$ cat src/rtl/hba_reset_seq.sv
// hba_reset_seq: power-on / PLL-lock reset sequencer.
// Waits for a filtered, synchronized PLL lock. It then holds every channel in reset
// for HOLD_CYCLES and releases the channels one at a time, STAGGER_CYCLES apart.
// Lock loss sends the block back to WAIT_LOCK and is counted. A soft request restarts
// the sequence from HOLD.
// Ports:
//   clk             system clock (PLL output)
//   reset           asynchronous active-low reset
//   pll_locked      raw PLL lock, asynchronous to clk
//   soft_reset_req  synchronous restart request (HOLD/RELEASE/RUN only)
//   rst_out         active-high channel resets, bit 0 released first
//   all_released    every rst_out bit is low
//   seq_state       0=WAIT_LOCK 1=HOLD 2=RELEASE 3=RUN
//   lock_lost_count saturating count of lock-loss events
module hba_reset_seq #(
    parameter int unsigned NUM_CHANNELS   = 4,
    parameter int unsigned HOLD_CYCLES    = 10,
    parameter int unsigned STAGGER_CYCLES = 4,
    parameter int unsigned LOCK_FILTER    = 8,
    parameter int unsigned CNT_WIDTH      = 16
) (
    input  logic                    clk,
    input  logic                    reset,
    input  logic                    pll_locked,
    input  logic                    soft_reset_req,
    output logic [NUM_CHANNELS-1:0] rst_out,
    output logic                    all_released,
    output logic [1:0]              seq_state,
    output logic [7:0]              lock_lost_count
);

    typedef enum logic [1:0] {
        ST_WAIT_LOCK = 2'd0,
        ST_HOLD      = 2'd1,
        ST_RELEASE   = 2'd2,
        ST_RUN       = 2'd3
    } state_e;

    localparam logic [CNT_WIDTH-1:0] FILTER_LAST = CNT_WIDTH'(LOCK_FILTER - 1);
    localparam logic [CNT_WIDTH-1:0] HOLD_LAST   = CNT_WIDTH'(HOLD_CYCLES - 1);
    localparam logic [CNT_WIDTH-1:0] STAG_LAST   =
        CNT_WIDTH'((STAGGER_CYCLES == 0) ? 0 : STAGGER_CYCLES - 1);
    localparam logic [NUM_CHANNELS-1:0] ALL_ONES      = '1;
    localparam logic [NUM_CHANNELS-1:0] FIRST_RELEASE = ALL_ONES << 1;
    // With no stagger, or a single channel, leaving HOLD releases everything at once.
    localparam bit RELEASE_AT_ONCE = (STAGGER_CYCLES == 0) || (NUM_CHANNELS == 1);

    state_e                  state_q, state_d;
    logic [CNT_WIDTH-1:0]    cnt_q, cnt_d;
    logic [NUM_CHANNELS-1:0] rst_out_q, rst_out_d;
    logic                    all_released_q, all_released_d;
    logic [7:0]              lost_q, lost_d;
    logic                    sync1_q, sync1_d;
    logic                    sync2_q, sync2_d;
    logic                    locked_s;

    assign locked_s = sync2_q;

    // Next-state and registered-output logic.
    always_comb begin
        state_d        = state_q;
        cnt_d          = cnt_q;
        rst_out_d      = rst_out_q;
        all_released_d = all_released_q;
        lost_d         = lost_q;
        sync1_d        = pll_locked;
        sync2_d        = sync1_q;

        if (state_q == ST_WAIT_LOCK) begin
            // Any low sample restarts the lock filter; soft requests are ignored here.
            if (locked_s) begin
                if (cnt_q == FILTER_LAST) begin
                    state_d = ST_HOLD;
                    cnt_d   = '0;
                end else begin
                    cnt_d = cnt_q + CNT_WIDTH'(1);
                end
            end else begin
                cnt_d = '0;
            end
        end else if (!locked_s) begin
            // Lock loss takes priority over a simultaneous soft request.
            state_d        = ST_WAIT_LOCK;
            cnt_d          = '0;
            rst_out_d      = ALL_ONES;
            all_released_d = 1'b0;
            if (lost_q != 8'hFF) begin
                lost_d = lost_q + 8'd1;
            end
        end else if (soft_reset_req) begin
            state_d        = ST_HOLD;
            cnt_d          = '0;
            rst_out_d      = ALL_ONES;
            all_released_d = 1'b0;
        end else begin
            case (state_q)
                ST_HOLD: begin
                    if (cnt_q == HOLD_LAST) begin
                        cnt_d = '0;
                        if (RELEASE_AT_ONCE) begin
                            state_d        = ST_RUN;
                            rst_out_d      = '0;
                            all_released_d = 1'b1;
                        end else begin
                            state_d   = ST_RELEASE;
                            rst_out_d = FIRST_RELEASE;
                        end
                    end else begin
                        cnt_d = cnt_q + CNT_WIDTH'(1);
                    end
                end
                ST_RELEASE: begin
                    // rst_out_q is a run of ones above the released bits; shifting
                    // left by one releases the next channel in order.
                    if (cnt_q == STAG_LAST) begin
                        cnt_d     = '0;
                        rst_out_d = rst_out_q << 1;
                        if ((rst_out_q << 1) == '0) begin
                            state_d        = ST_RUN;
                            all_released_d = 1'b1;
                        end
                    end else begin
                        cnt_d = cnt_q + CNT_WIDTH'(1);
                    end
                end
                default: begin
                end
            endcase
        end
    end

    // State and output registers.
    always_ff @(posedge clk or negedge reset) begin
        if (!reset) begin
            state_q        <= ST_WAIT_LOCK;
            cnt_q          <= '0;
            rst_out_q      <= ALL_ONES;
            all_released_q <= 1'b0;
            lost_q         <= 8'd0;
            sync1_q        <= 1'b0;
            sync2_q        <= 1'b0;
        end else begin
            state_q        <= state_d;
            cnt_q          <= cnt_d;
            rst_out_q      <= rst_out_d;
            all_released_q <= all_released_d;
            lost_q         <= lost_d;
            sync1_q        <= sync1_d;
            sync2_q        <= sync2_d;
        end
    end

    assign rst_out         = rst_out_q;
    assign all_released    = all_released_q;
    assign seq_state       = state_q;
    assign lock_lost_count = lost_q;

endmodule

$ cat config.mk
export PLATFORM = ihp-sg13g2
export DESIGN_NAME = hba_reset_seq
export DESIGN_NICKNAME = d
export VERILOG_FILES = /design/src/rtl/hba_reset_seq.sv
export SDC_FILE = /design/constraint.sdc
export NUM_CORES = 1
export LEC_CHECK = 0
export BUFFER_PORTS_ARGS = -buffer_cell sg13g2_buf_2
export CORE_ASPECT_RATIO = 1.2
export CORE_MARGIN = 30
export CORE_UTILIZATION = 58
export CTS_CLUSTER_DIAMETER = 60
export CTS_CLUSTER_SIZE = 6
export DETAILED_ROUTE_END_ITERATION = 6
export PLACE_DENSITY = 0.91
export REMOVE_ABC_BUFFERS = 1
export SLEW_MARGIN = 30
export SYNTH_ARGS = -nofsm -noshare
export SYNTH_HDL_FRONTEND = slang
export SYNTH_SLANG_ARGS = --single-unit
$ cat constraint.sdc
create_clock -name clk -period 1.6 [get_ports clk]
set_clock_uncertainty 0.2 [all_clocks]
set_input_delay 0.32 -clock clk [delete_from_list [all_inputs] [get_ports clk]]
set_output_delay 0.32 -clock clk [all_outputs]
set_load 0.02 [all_outputs]
Word level (Yosys, flattened, before mapping)
Cells that the tools add are included.
- output and inout bits: 15
- register bits after elaboration: 33
- logic and storage cells: 62
- input bits: 4
- mux-type cells: 27
- equality and inequality tests: 18
- bitwise logic cells: 2
- $add $sub $neg: 2
- reduce and logical (&&, ||, !) cells: 6
- operators with widths (operator ; number):
    $mux 16 ; 7
    $pmux 16 s2 ; 1
    $add 16x1->16 const B ; 1
    $eq 16x2->1 const B ; 1
    $eq 16x3->1 const B ; 1
    $eq 16x4->1 const B ; 1
    $mux 2 ; 8
    $mux 4 ; 4
    $ne 5x5->1 const B ; 3
    $ne 3x2->1 const B ; 3
    $add 8x1->8 const B ; 1
    $ne 4x4->1 const B ; 2
    $ne 8x8->1 const B ; 1
    $pmux 4 s2 ; 1
    $reduce_and 4->1 ; 2
    $reduce_and 6->1 ; 1
    $mux 1 ; 5
    $ne 5x2->1 const B ; 1
    $logic_not 4->1 ; 1
    $ne 4x2->1 const B ; 1
    $pmux 2 s2 ; 1
    $reduce_and 3->1 ; 1
    $eq 2x1->1 const B ; 1
    $eq 2x2->1 const B ; 1
    4 further kinds ; 5

Longest topological paths before layout
Gate-level depths: netlist of run 1.
- word-level depth: 7
- depth in mapped cells: 7
- gate-level depth less buffers: 5

Worst setup path after synthesis of run 1
No wires, ideal clock.
- path type: register -> register
- start point: reg state_q[0], in the netlist seq_state[0]
- end point: reg lost_q[5], in the netlist lock_lost_count[5]
- setup slack: 384 ps
- stages on the path, launching flop included: 6
- buffers on the path: 1
- clock period less this slack: 1216 ps
- setup time: 125 ps
- data arrival time: 891 ps
- required time: 1275 ps
- cells stage by stage: dfrbpq_1 -> buf_8 -> nor2_2 -> nor4_1 -> nand3_1 -> xnor2_1
- longest elaborated chain between the ends: 3
- RTL lines (element ; line ; source):
    start: declaration ; 48 ; state_e state_q, state_d;
    start signal: assignment ; 143 ; state_q <= state_d;
    $logic_not 2->1 ; 69 ; if (state_q == ST_WAIT_LOCK) begin
    $not 1->1 (no line) ; -- ;
    $reduce_and 3->1 (no line) ; -- ;
    end signal: assignment ; 147 ; lost_q <= lost_d;
    end: declaration ; 52 ; logic [7:0] lost_q, lost_d;
Every way passes these cells.
A chain may end at the register's enable or synchronous reset.

Worst setup path after layout of run 1
- start point: reg cnt_q[3]
- end point: reg cnt_q[7]
- longest elaborated chain between the ends: 6
- elaborated cells on any way between the ends: 12
- those cells by class: 1 x add/sub; 3 x eq/ne; 8 x mux
- RTL lines (element ; line ; source):
    start: declaration ; 49 ; logic [CNT_WIDTH-1:0] cnt_q, cnt_d;
    start signal: assignment ; 144 ; cnt_q <= cnt_d;
    $add 16x1->16 (tied with other cells) ; 76, 109, 123 ;
    $mux 16 (on tied branches) ; 115, 98 ;
    $pmux 16 s2 ; 96 ; case (state_q)
    $mux 16 ; 90 ; end else if (soft_reset_req) begin
    $mux 16 ; 81 ; end else if (!locked_s) begin
    $mux 16 (*) ; 69 ;
Mark *: on every way between the ends. The rest lies on a longest branch, timed or not.

==> flow_results.org, run 1 <==
** Worst setup path
- Of all nets on the critical path, the largest fanout is 7.
- The worst setup path is launched from a flop.
- RR Startpoint :: cnt_q[3]
- The worst setup path is captured at a flop.
- CP peak stage delay :: 0.24 ns
- Data arrives at the worst endpoint at between 1 and 1.5 ns.
- Among all stages on the critical path, the largest delay is contributed by sg13g2_dfrbpq_1.
- The critical path is of the reg2reg type.
- CP Launch Point :: cnt_q[3]
- Endpoint required time on the critical path :: 1.50 ns
- Traced cell by cell, the critical path runs through nand4_1 -> a21oi_2 -> buf_1 -> nand3_1 -> xor2_1 -> nor2_1.

** Routing
- After detailed routing, the number of remaining DRC violations is 0.
- In the routed layout, each cell is associated on average with a via count of between 6 and 7.
- Initial drt markers :: 61
- First-pass DRT Iterations :: 4
- Summed over all nets, wire length on Metal3 after detailed routing comes to a little over 2 mm.
- For this block, the routed nets add up to 5.06 mm of wire.
- Via count :: 1387
- In the final routing, the length of wire on Metal2 measures around 2.9 mm.
- Routed length per placed instance :: 22.7 um
- In this run the remaining antenna-violating nets after routing total 0.
- Detailed routing placed a total of approximately 140 um of wire on Metal4.

** Clock tree
- H-tree levels :: 3
- CTS placed an instance of sg13g2_buf_4 at the clock tree root.
- Clock sink count :: 33
- Clock tree from TritonCTS :: done
- Buffers from clock root to sink, at most :: 2
- Number of buffers added by the clock tree synthesis step :: 9
- Clock latency on the worst-skew pair :: 0.22 ns
- CTS-repair resized insts :: 0
- Reg clk slew, reported paths :: 0.04 ns

** Timing
- Highest attainable clock frequency :: about 730 MHz
- Measured against its own limit, the worst slew margin works out to roughly 87%.
- Post-route setup TNS :: 0 ns
- Worst-Margin Slew :: around 0.34 ns
- The max-fanout violation count is 0.
- The count of final max-slew check failures came to 0.
- After layout, the worst path uses a little under nine tenths of the clock period.
- Once routing completed, OpenROAD measured the worst setup slack at 0.236 ns.
- Shortest period the worst path allows :: 1.36 ns
- Setup violations remaining at the end of the flow were counted as 0.
- Unrepaired setup endpoints after global routing :: no
- The number of endpoints with negative hold slack in the final report is 0.

** Global routing
- In the global route stage, overall resource usage came out at under 10%.
- The first global-routing pass estimated 8.11 mm of wire.
- Remaining Overflow, GRT :: 0
- Pin count of the biggest net entering global routing :: 9
- The number of antenna violations at the first check in global routing is 0.
- The via count of the first global-routing pass was between 1k and 1.5k.

** Power and ir drop
- Post-layout power :: ~1.7 mW
- The analysis attributes to cell leakage a power of about 130 nW.
- Peak supply drop :: 4.93 mV
- Total power per unit cell area :: 479 nW/um^2

** Placement
- Area after DPL :: between 3000 and 4000 sq um
- Routability-driven placement finished with a final weighted congestion of 0.482.
- Worst setup slack before clock tree synthesis :: between 0.2 and 0.25 ns
- Port Buffer Count :: 18
- HPWL after detailed placement :: a little under 4 mm

** Synthesis
- After synthesis the netlist holds a flip-flop and latch count of 33.
- Synth Warn # :: 1
- Seq/Total Area, Yosys :: a little over half
- Counting distinct cell types in the post-synthesis netlist gives 31.
- Synthesized instance count :: between 150 and 200
- By area the synthesized netlist is led by sg13g2_dfrbpq_1, sg13g2_xor2_1, sg13g2_nor2_1.
- Summing every instance area after synthesis gives 3100 sq um.
- Post-Syn Area per Cell :: approximately 17 sq um
- Summed over all instances, the cell type with the most area after synthesis is sg13g2_dfrbpq_1.
- The top cell type by area accounts for 52.1% of the synthesized area.

** Layout
- Layout Nets :: around 220
- Area Overhead vs Synth :: 12.6%
- Summing all multi-input logic gate instances after layout gives approximately 1400 sq um.
- Cells with a size suffix above 1 make up between 10% and 20% of the layout.
- Post-route cell area :: approximately 3500 sq um
- The repair_antennas step left the layout with diodes totalling 0.
- The filler cells instantiated in the layout total approximately 260.
- The sequential cells in the finished layout cover a total of 1620 sq um.

** Worst hold path
- Hold Path Class :: reg2reg
- Hold path startpoint :: lock_lost_count[5]

** Job
- The tool flagged a number of max-cap violations equal to 0.

** Floorplanning
- The floorplan has 21 rows.
- Die footprint :: between 15000 and 20000 sq um
- Once the floorplan was initialized, standard cells occupied 59.0% of the core.
- Top-level I/O count :: 19
- Placeable core area :: between 5000 and 6000 sq um
- Tapcell count :: 0
- From bottom edge to top edge, the die measures between 100 and 150 um.
- The floorplan step set the die width to between 100 and 150 um.

** Status
- The flow ran to the end, and the final reports show no timing, DRC or antenna violations.
## placed cells by master, fill, tap and decap left out, drive strengths merged
| cell | netlist | layout |
|---|---|---|
| nor3 | 5 | 5 |
| nand2b | 3 | 3 |
| and2 | 7 | 7 |
| buf | 4 | 38 |
| nand3 | 15 | 15 |
| nor4 | 5 | 5 |
| o21ai | 14 | 14 |
| or2 | 1 | 1 |
| xor2 | 13 | 13 |
| xnor2 | 5 | 5 |
| nand2 | 18 | 18 |
| nor2b | 6 | 6 |
| a22oi | 2 | 2 |
| and4 | 2 | 2 |
| dfrbpq | 33 | 33 |
| and3 | 3 | 3 |
| or3 | 1 | 1 |
| a221oi | 1 | 1 |
| a21o | 1 | 1 |
| dlygate4sd3 | 0 | 2 |
| nor2 | 21 | 21 |
| a21oi | 7 | 7 |
| inv | 7 | 14 |
| nand4 | 6 | 6 |
## timing repair
item | 4_1_cts | 5_1_grt
endpoints found under the hold margin | 2 | 0
setup buffers | 0 | 0
hold buffers | 2 | 0
## power by group
part	internal, mW	total, mW	switching [mW]
clock	0.219	0.413	0.195
combinational	0.0350	0.0890	0.0540
sequential	1.15	1.17	0.0237
## per-stage QoR
step | hold slack [ns] | util, % | instances
detailed placement | -0.0142 | 62.7 | 205
global placement | -0.0131 | 62.7 | 205
finish | 0.0944 | 66.5 | 223
global route | 0.106 | 66.5 | 223
CTS | 0.0968 | 66.5 | 223
floorplan | -0.0164 | - | 176
## synthesized netlist by cell type (all sizes together)
cell and n:
a22oi 2, and3 3, xor2 13, inv 7, a21oi 7, or3 1
a21o 1, o21ai 14, buf 4, or2 1, nand4 6, nor3 5
nor4 5, nand3 15, and4 2, and2 7, xnor2 5, dfrbpq 33
a221oi 1, nor2b 6, nand2b 3, nor2 21, nand2 18
## metal layers
layer | up-vias | GRT usage (%) | share of wire (%)
Metal4 | 0 | 0 | 2.7
Metal3 | 38 | 6.29 | 41
Metal1 | 729 | - | -
Metal2 | 620 | 10.7 | 56
Metal5 | - | 0 | 0
## kinds of logic after synthesis
family,Yosys count,synth area share [%]
XOR/XNOR,18,8.42
flip-flops,33,52.1
AO/OA/AOI/OAI,25,7.89
AND/OR/NAND/NOR,93,28.2
buffers and inverters,11,3.45
## worst max-delay path, delay by kind of cell (launching register included)
kind                      cells  cell delay [ns]
buffers and inverters         1             0.18
DFF                           1             0.24
and+or+nand+nor               3             0.35
AOI/OAI and AO/OA             1             0.17
xor gates and xnor gates      1             0.12
## registers in the layout (all words and copies together) (netlist names)
signal           flops
seq_state            2
cnt_q               16
locked_s             1
rst_out              4
sync1_q              1
all_released         1
lock_lost_count      8
## final cells by class
| type | count | area share [%] |
|---|---|---|
| sequential | 33 | 46.2 |
| multi-input combinational | 136 | 39.5 |
| timing repair buffer | 31 | 8.35 |
| clock buffer | 9 | 3.74 |
| clock inverter | 7 | 1.09 |
| inverter | 7 | 1.09 |
## worst paths after layout
kind	endpoint	slack, ns	cells past startpoint
worst max-delay path	cnt_q[7]	0.24	6
worst min-delay path	lock_lost_count[5]	0.09	1
worst max register to register	cnt_q[7]	0.24	6
worst min register to register	lock_lost_count[5]	0.09	1
max in group asynchronous	sync1_q	0.78	2
min in group asynchronous	cnt_q[14]	0.13	1
Note: power is estimated with default switching activity, not from simulation.
==> run 2, diff against run 1 <==
- CORE_UTILIZATION: 58 -> 62
- PLACE_DENSITY: 0.91 -> 0.95
- clock period: 1.6 -> 1.77 ns (I/O delays scaled with it)
==> run 2 against run 1 <==
Routed wire length grew 1.8%. Largest cell class unchanged. First-iteration DRC count grew 13%. Fmax shrank 7.3%. Setup slack gained 0.063 ns.
==> flow_results.org, run 2 (synthesized netlist as in run 1, its figures left out) <==
** Global routing
- The overall routing resource usage is 4.32% (+0.19 points).
- Antenna violations before repair :: 0 (unchanged)
- Via count of the first global-routing pass :: 1335 (-0.45%)
- The maximum number of pins on one net before global-route repair is 9 (unchanged).
- Global-route wire length before repair :: 8.42 mm (+3.9%)
- Remaining Overflow, GRT :: 0 (unchanged)

** Job
- Max-Cap Viols :: 0 (unchanged)

** Clock tree
- Clock latency on the worst-skew pair :: 0.22 ns (about the same)
- The buffer depth of the longest clock path was 2 (unchanged).
- H-tree levels :: 3 (unchanged)
- The tree is rooted in a sg13g2_buf_4.
- Number of buffers added by the clock tree synthesis step :: 9 (unchanged)
- Clock tree from TritonCTS :: done
- Reg clk slew, reported paths :: 0.04 ns (about the same)
- Clock sink count :: 33 (unchanged)

** Worst setup path
- The data required time of the worst path was 1.67 ns (+0.17 ns).
- Among cell families on the critical path, the largest total delay comes from simple AND/OR/NAND/NOR gates.
- Worst Path Arrival :: 1.37 ns (+0.10 ns)
- CP peak stage delay :: 0.21 ns (-0.03 ns)
- STA classifies the critical path endpoint as a flop.
- STA classifies the critical path startpoint as a flop.
- CP most frequent cell :: sg13g2_buf_1
- On the critical path, the stage with the largest delay is an instance of sg13g2_dfrbpq_1.
- Max Fanout on Critical Path :: 8 (+1)
- The worst setup path is of the reg2reg kind.
- The signal on the critical path passes through buf_1 -> and2_1 -> a21oi_2 -> buf_1 -> nand4_1 -> xor2_1 -> nor2_1.
- The number of buffers and inverters on the critical path came to 2 (+1).

** Layout
- The fill cell instance count of the final layout came to 221 (-14%).
- Ranked by flip-flop count, first place goes to cnt_q.
- Commonest cells after routing, fill and taps aside :: sg13g2_dfrbpq_1, sg13g2_nor2_1, sg13g2_nand2_1, sg13g2_buf_2, sg13g2_nand3_1
- Share of final-layout standard cells stronger than drive strength 1 :: 16.4% (-0.23 points)
- The final standard cell utilization of the core came to 70.9% (+4.4 points).
- The final net count was 219 (-1.4%).
- Compared with the post-synthesis result, the final layout area differs by 11.1%.
- Number of diodes :: 0 (unchanged)
- Commonest non-fill, non-tap cell in the layout :: sg13g2_dfrbpq_1
- Max reg flops :: 16 (unchanged)

** Power and ir drop
- Leakage power of the design :: 107 nW (-17%)
- Total power per unit cell area :: 439 nW/um^2 (-8.5%)
- The final total power is 1.51 mW (-9.8%).
- The worst-case vdd ir drop was 3.55 mV (-28%).

** Floorplanning
- Vertical die dimension :: 138 um (-1.9%)
- The I/O pin count came to 19 (unchanged).
- Initial standard-cell utilization of the core :: 63.8% (+4.8 points)
- The area of the die came to 17100 sq um (-3.6%).
- The area of the core came to 4860 sq um (-7.5%).
- Standard-cell rows :: 20 (-4.8%)
- Die width :: 125 um (-1.7%)
- Tapcell count :: 0 (unchanged)

** Timing
- The final worst-path cycle share came to 83.1% (-2.1 points).
- Unrepaired setup endpoints after global routing :: no
- The max-fanout violation count is 0 (unchanged).
- The count of final max-slew check failures is 0 (unchanged).
- Slew Limit Headroom :: 86.4% (-0.12 points)
- Shortest period the worst path allows :: 1.47 ns (+0.107 ns)
- The total negative slack for setup checks is 0 ns (unchanged).
- The number of endpoints with negative hold slack in the final report came to 0 (unchanged).
- Worst-Margin Slew :: 0.341 ns (+0.00290 ns)
- Highest attainable clock frequency :: 680 MHz (-7.3%)
- The setup violation total in the final timing report was 0 (unchanged).

** Worst hold path
- In this run the worst hold path is classified as in2reg.

** Routing
- The aggregate routed wire length was 5.15 mm (+1.8%).
- DRC Markers :: 0 (unchanged)
- The via total after detailed routing came to 1383 (-0.29%).
- The per-cell via count in the routed design came to 6.29 (+1.1%).
- Routed length per placed instance :: 23.4 um (+3.1%)
- Initial drt markers :: 69 (+13%)
- First-pass DRT Iterations :: 4 (unchanged)
- The count of nets left with antenna violations after detail routing was 0 (unchanged).

** Placement
- HPWL after detailed placement :: 3.92 mm (+0.20%)
- Gp weighted congestion :: 0.514 (+6.5%)
- Port Buffer Count :: 18 (unchanged)

** Status
- Result of the run :: complete, no violations
==> run 2: cell count changes in the layout (fill, tap and decap cells not counted) <==
cell	change
sg13g2_dlygate4sd3_1	-1
sg13g2_buf_1	-1
sg13g2_buf_8	-1
==> run 2: report_power, final <==
group | internal (mW) | switching, mW
clock network | 0.198 | 0.181
registers | 1.04 | 0.0214
logic | 0.0280 | 0.0451
==> run 2: final cells by class <==
class | instances | area (sq um) | share of cell area (%)
Sequential cell | 33 | 1620 | 46.9
Multi-Input combinational cell | 136 | 1380 | 40.0
Timing Repair Buffer | 28 | 245 | 7.10
Clock buffer | 9 | 131 | 3.79
Clock inverter | 7 | 38.1 | 1.10
Inverter | 7 | 38.1 | 1.10
==> run 2: worst reg2reg max path, delay by kind of cell (launching register included) <==
family          cells  stage delay, ns
flops               1            0.21
buf+inv             2            0.34
xor+xnor            1            0.13
compound gates      1            0.13
simple gates        3            0.35
==> run 2: metrics by stage <==
stage	cells	instance area (sq um)	hold slack, ns	setup WS, ns
6_report	220	3450	0.0242	0.299
5_1_grt	220	3450	0.000306	0.228
4_1_cts	220	3450	0.0144	0.325
3_5_place_dp	203	3260	-0.0138	0.283
3_3_place_gp	203	3260	-0.0139	0.341
2_1_floorplan	176	3040	-0.0164	0.412
==> run 2: final timing paths <==
check | start | endpoint | slack, ns | depth (start not counted)
setup / recovery | seq_state[0] | cnt_q[9] | 0.30 | 7
setup reg to reg | seq_state[0] | cnt_q[9] | 0.30 | 7
hold reg to reg | lock_lost_count[5] | lock_lost_count[5] | 0.09 | 1
max in group asynchronous | reset | cnt_q[13] | 0.93 | 2
hold / removal | pll_locked | sync1_q | 0.02 | 1
min in group asynchronous | reset | cnt_q[14] | 0.18 | 1
==> run 2: routing by layer <==
| layer | wire [um] | up-vias | track usage (%) | part of all wire [%] |
|---|---|---|---|---|
| Metal4 | 177 | 0 | 0 | 3.4 |
| Metal3 | 2080 | 34 | 6.33 | 40 |
| Metal2 | 2890 | 626 | 11.5 | 56 |
| Metal1 | - | 723 | - | - |
| Metal5 | 0 | - | 0 | 0 |
==> run 2: timing repair <==
item                      4_1_cts  5_1_grt
hold endpoints to repair        1        0
hold buffers                    1        0
setup buffers                   0        0
gates resized for setup         0        0
==> run 3, diff against run 2 <==
- CORE_UTILIZATION: 62 -> 52
- PLACE_DENSITY: 0.95 -> 0.87
- clock period: 1.77 -> 1.2 ns (I/O delays scaled with it)
==> run 3 against run 2 <==
The flow now finishes with violations (negative setup slack). Sequential share of layout area fell by 6.4 points. Largest cell class unchanged. Critical path depth did not move. Register-to-register slack got worse by 0.38 ns. Final area rose by 17%. Sequential power rose by 47%. Die area rose by 10%.
==> flow_results.org, run 3 (synthesized netlist as in run 1, its figures left out) <==
** Status
- The final reports fail on negative setup slack.
- Result of the run :: complete, but fails checks

** Floorplanning
- Vertical die dimension :: 145 um (+5.2%)
- The area of the core came to 5830 sq um (+20%).
- Top-level I/O count :: 19 (unchanged)
- The number of tap instances is 0 (unchanged).
- The area of the die was 18900 sq um (+10%).
- Die width :: 131 um (+4.8%)
- The number of placement rows was 22 (+10%).
- The initial core utilization was 53.3% (-11 points).

** Worst setup path
- On the critical path the largest part of the delay comes from simple AND/OR/NAND/NOR gates.
- FF-to-FF setup slack :: -0.08 ns (-0.38 ns)
- STA classifies the critical path endpoint as a flop.
- Worst Path Arrival :: 1.19 ns (-0.18 ns)
- Buffering stage count on the worst path with inverters included :: 2 (unchanged)
- Crit-path slowest cell :: sg13g2_dfrbpq_2
- The data required time of the worst path was 1.10 ns (-0.57 ns).
- The worst setup path is of the reg2reg kind.
- The delay of the slowest cell on the worst path is 0.21 ns (about the same).
- Crit path launch type :: flop
- The signal on the critical path passes through buf_2 -> nand2_2 -> or3_1 -> a221oi_1 -> buf_1 -> a21oi_2 -> nor2_2.
- Max Fanout on Critical Path :: 5 (-3)

** Routing
- The average wire length per cell after detail routing is 23.2 um (-0.80%).
- ANT nets after route :: 0 (unchanged)
- Initial drt markers :: 124 (+80%)
- Total detailed-routing wirelength :: 6.45 mm (+25%)
- Avg Vias per Cell :: 5.98 (-4.8%)
- Via count :: 1663 (+20%)
- DRC Markers :: 0 (unchanged)
- The total iterations of the first detailed-routing run was 4 (unchanged).

** Clock tree
- The insertion delay of the later-clocked pin in the worst-skew pair is 0.22 ns (about the same).
- TritonCTS built the clock tree.
- Number of buffers added by the clock tree synthesis step :: 9 (unchanged)
- Clk root buf :: sg13g2_buf_4
- The clock slew at the register clock pins of the worst setup and hold paths is 0.04 ns (about the same).
- The buffer depth of the longest clock path came to 2 (unchanged).
- The number of sinks handled by clock tree synthesis was 33 (unchanged).
- The maximum level of the CTS H-tree was 3 (unchanged).

** Layout
- Layout Nets :: 277 (+26%)
- The fill cell instance count of the final layout was 272 (+23%).
- Commonest non-fill, non-tap cell in the layout :: sg13g2_buf_1
- Max reg flops :: 16 (unchanged)
- The area growth from synthesis to layout is 30.5%.
- Register ranked first by flip-flop count :: cnt_q
- The number of antenna cells inserted is 0 (unchanged).
- Share of final-layout standard cells stronger than drive strength 1 :: 27.3% (+11 points)
- Commonest cells after routing, fill and taps aside :: sg13g2_buf_1, sg13g2_buf_2, sg13g2_dfrbpq_1

** Global routing
- Antenna violations before repair :: 0 (unchanged)
- Global Route Metal2 Usage :: 11.6% (+0.050 points)
- The maximum number of pins on one net before global-route repair was 9 (unchanged).
- Remaining Overflow, GRT :: 0 (unchanged)
- Via count of the first global-routing pass :: 1492 (+12%)
- The overall routing resource usage is 4.14% (-0.18 points).
- The global-route track usage on Metal3 came to 5.68% (-0.65 points).
- Metal4 routing resource usage after global routing :: 0% (unchanged)
- Global-route wire length before repair :: 8.95 mm (+6.2%)
- The layer flagged by global routing as most heavily used is Metal2.

** Power and ir drop
- The worst-case vdd ir drop came to 8.40 mV (+140%).
- The cell-internal power came to 1.91 mW (+51%).
- Power share of the sequential group :: 67.9% (-2.2 points)
- Proportion of total power due to net switching :: 17.0% (+0.68 points)
- The power share of the clock group came to 24.5% (-0.5 points).
- Power spent charging and discharging nets :: 391 uW (+58%)
- Total power per unit cell area :: 567 nW/um^2 (+29%)
- Leakage power of the design :: 138 nW (+29%)
- The share of total power in combinational logic is 7.6% (+2.8 points).

** Timing
- Setup repair after global routing could not meet its margin everywhere.
- The highest attainable clock frequency is 779 MHz (+15%).
- Pins over their slew limit :: 0 (unchanged)
- Post-route setup TNS :: -0.600 ns (-0.600 ns)
- The worst path setup slack after routing was -0.0842 ns (-0.383 ns).
- Total of endpoints with negative setup slack in the final report :: 13 (+13)
- The final period demand of the worst path was 1.28 ns (-0.187 ns).
- The final worst-path cycle share is 107% (+24 points).
- The max-fanout violation count came to 0 (unchanged).
- The number of endpoints with negative hold slack in the final report was 0 (unchanged).
- The transition time at the pin with the least slew margin is 0.212 ns (-0.129 ns).
- Slew Limit Headroom :: 91.6% (+5.1 points)

** Placement
- The last weighted congestion value of the routability-driven placer was 0.490 (-4.6%).
- Worst setup slack before clock tree synthesis :: -0.0568 ns (-0.340 ns)
- Port Buffer Count :: 18 (unchanged)
- HPWL after detailed placement :: 4.23 mm (+7.9%)

** Worst hold path
- Hold Path Class :: reg2reg

** Job
- Max-Cap Viols :: 0 (unchanged)
## run 3: cell types whose count changed in the layout (fill, tap and decap cells not counted), sizes merged
cell  delta
buf     +58
## run 3: final timing paths
path                           from  cells after the start                 end
max                        cnt_q[0]                      7          rst_out[0]
min                         sync1_q                      0            locked_s
max reg2reg                cnt_q[0]                      7          rst_out[0]
min reg2reg                 sync1_q                      0            locked_s
max in group asynchronous     reset                      2          rst_out[3]
min in group asynchronous     reset                      1  lock_lost_count[5]
## run 3: metal layers
metal   wire (um)  vias to the layer above  share of wire (%)
Metal5          0                        -                  0
Metal4        400                        0                6.2
Metal3       2370                       80                 37
Metal2       3690                      746                 57
Metal1          -                      837                  -
## run 3: cell type report
type | count | area (sq um) | share of cell area, %
Clock buffer | 9 | 131 | 3.22
Clock inverter | 7 | 38.1 | 0.940
Inverter | 7 | 38.1 | 0.940
Multi-Input combinational cell | 136 | 1440 | 35.6
Sequential cell | 33 | 1640 | 40.4
Timing Repair Buffer | 86 | 766 | 18.9
## run 3: through the flow
| stage | power (mW) | cells | util [%] | hold WS, ns | area (sq um) |
|---|---|---|---|---|---|
| floorplan | 1.63 | 176 | - | -0.0164 | 3040 |
| global placement | 1.71 | 247 | 62.2 | -0.00636 | 3630 |
| detailed placement | 1.72 | 247 | 62.2 | -0.00866 | 3630 |
| CTS | 2.28 | 270 | 66.5 | 0.00160 | 3880 |
| global route | 2.37 | 278 | 69.5 | 0.00517 | 4050 |
| finish | 2.30 | 278 | 69.5 | 0.000729 | 4050 |
## run 3: timing repair
action,in CTS,in global routing
endpoints found under the setup margin,11,27
setup buffers,6,8
cloned,0,0
resized for setup,10,23
pin swaps,16,21
endpoints found under the hold margin,1,0
hold buffers,1,0
## run 3: power groups by stage
stage | Clock (mW) | Sequential (mW) | Combinational, mW
final | 0.563 | 1.56 | 0.174
after global routing | 0.621 | 1.56 | 0.187
after CTS | 0.573 | 1.55 | 0.154
after detailed placement | 0 | 1.57 | 0.148
after global placement | 0 | 1.57 | 0.144
after floorplan | 0 | 1.59 | 0.0417
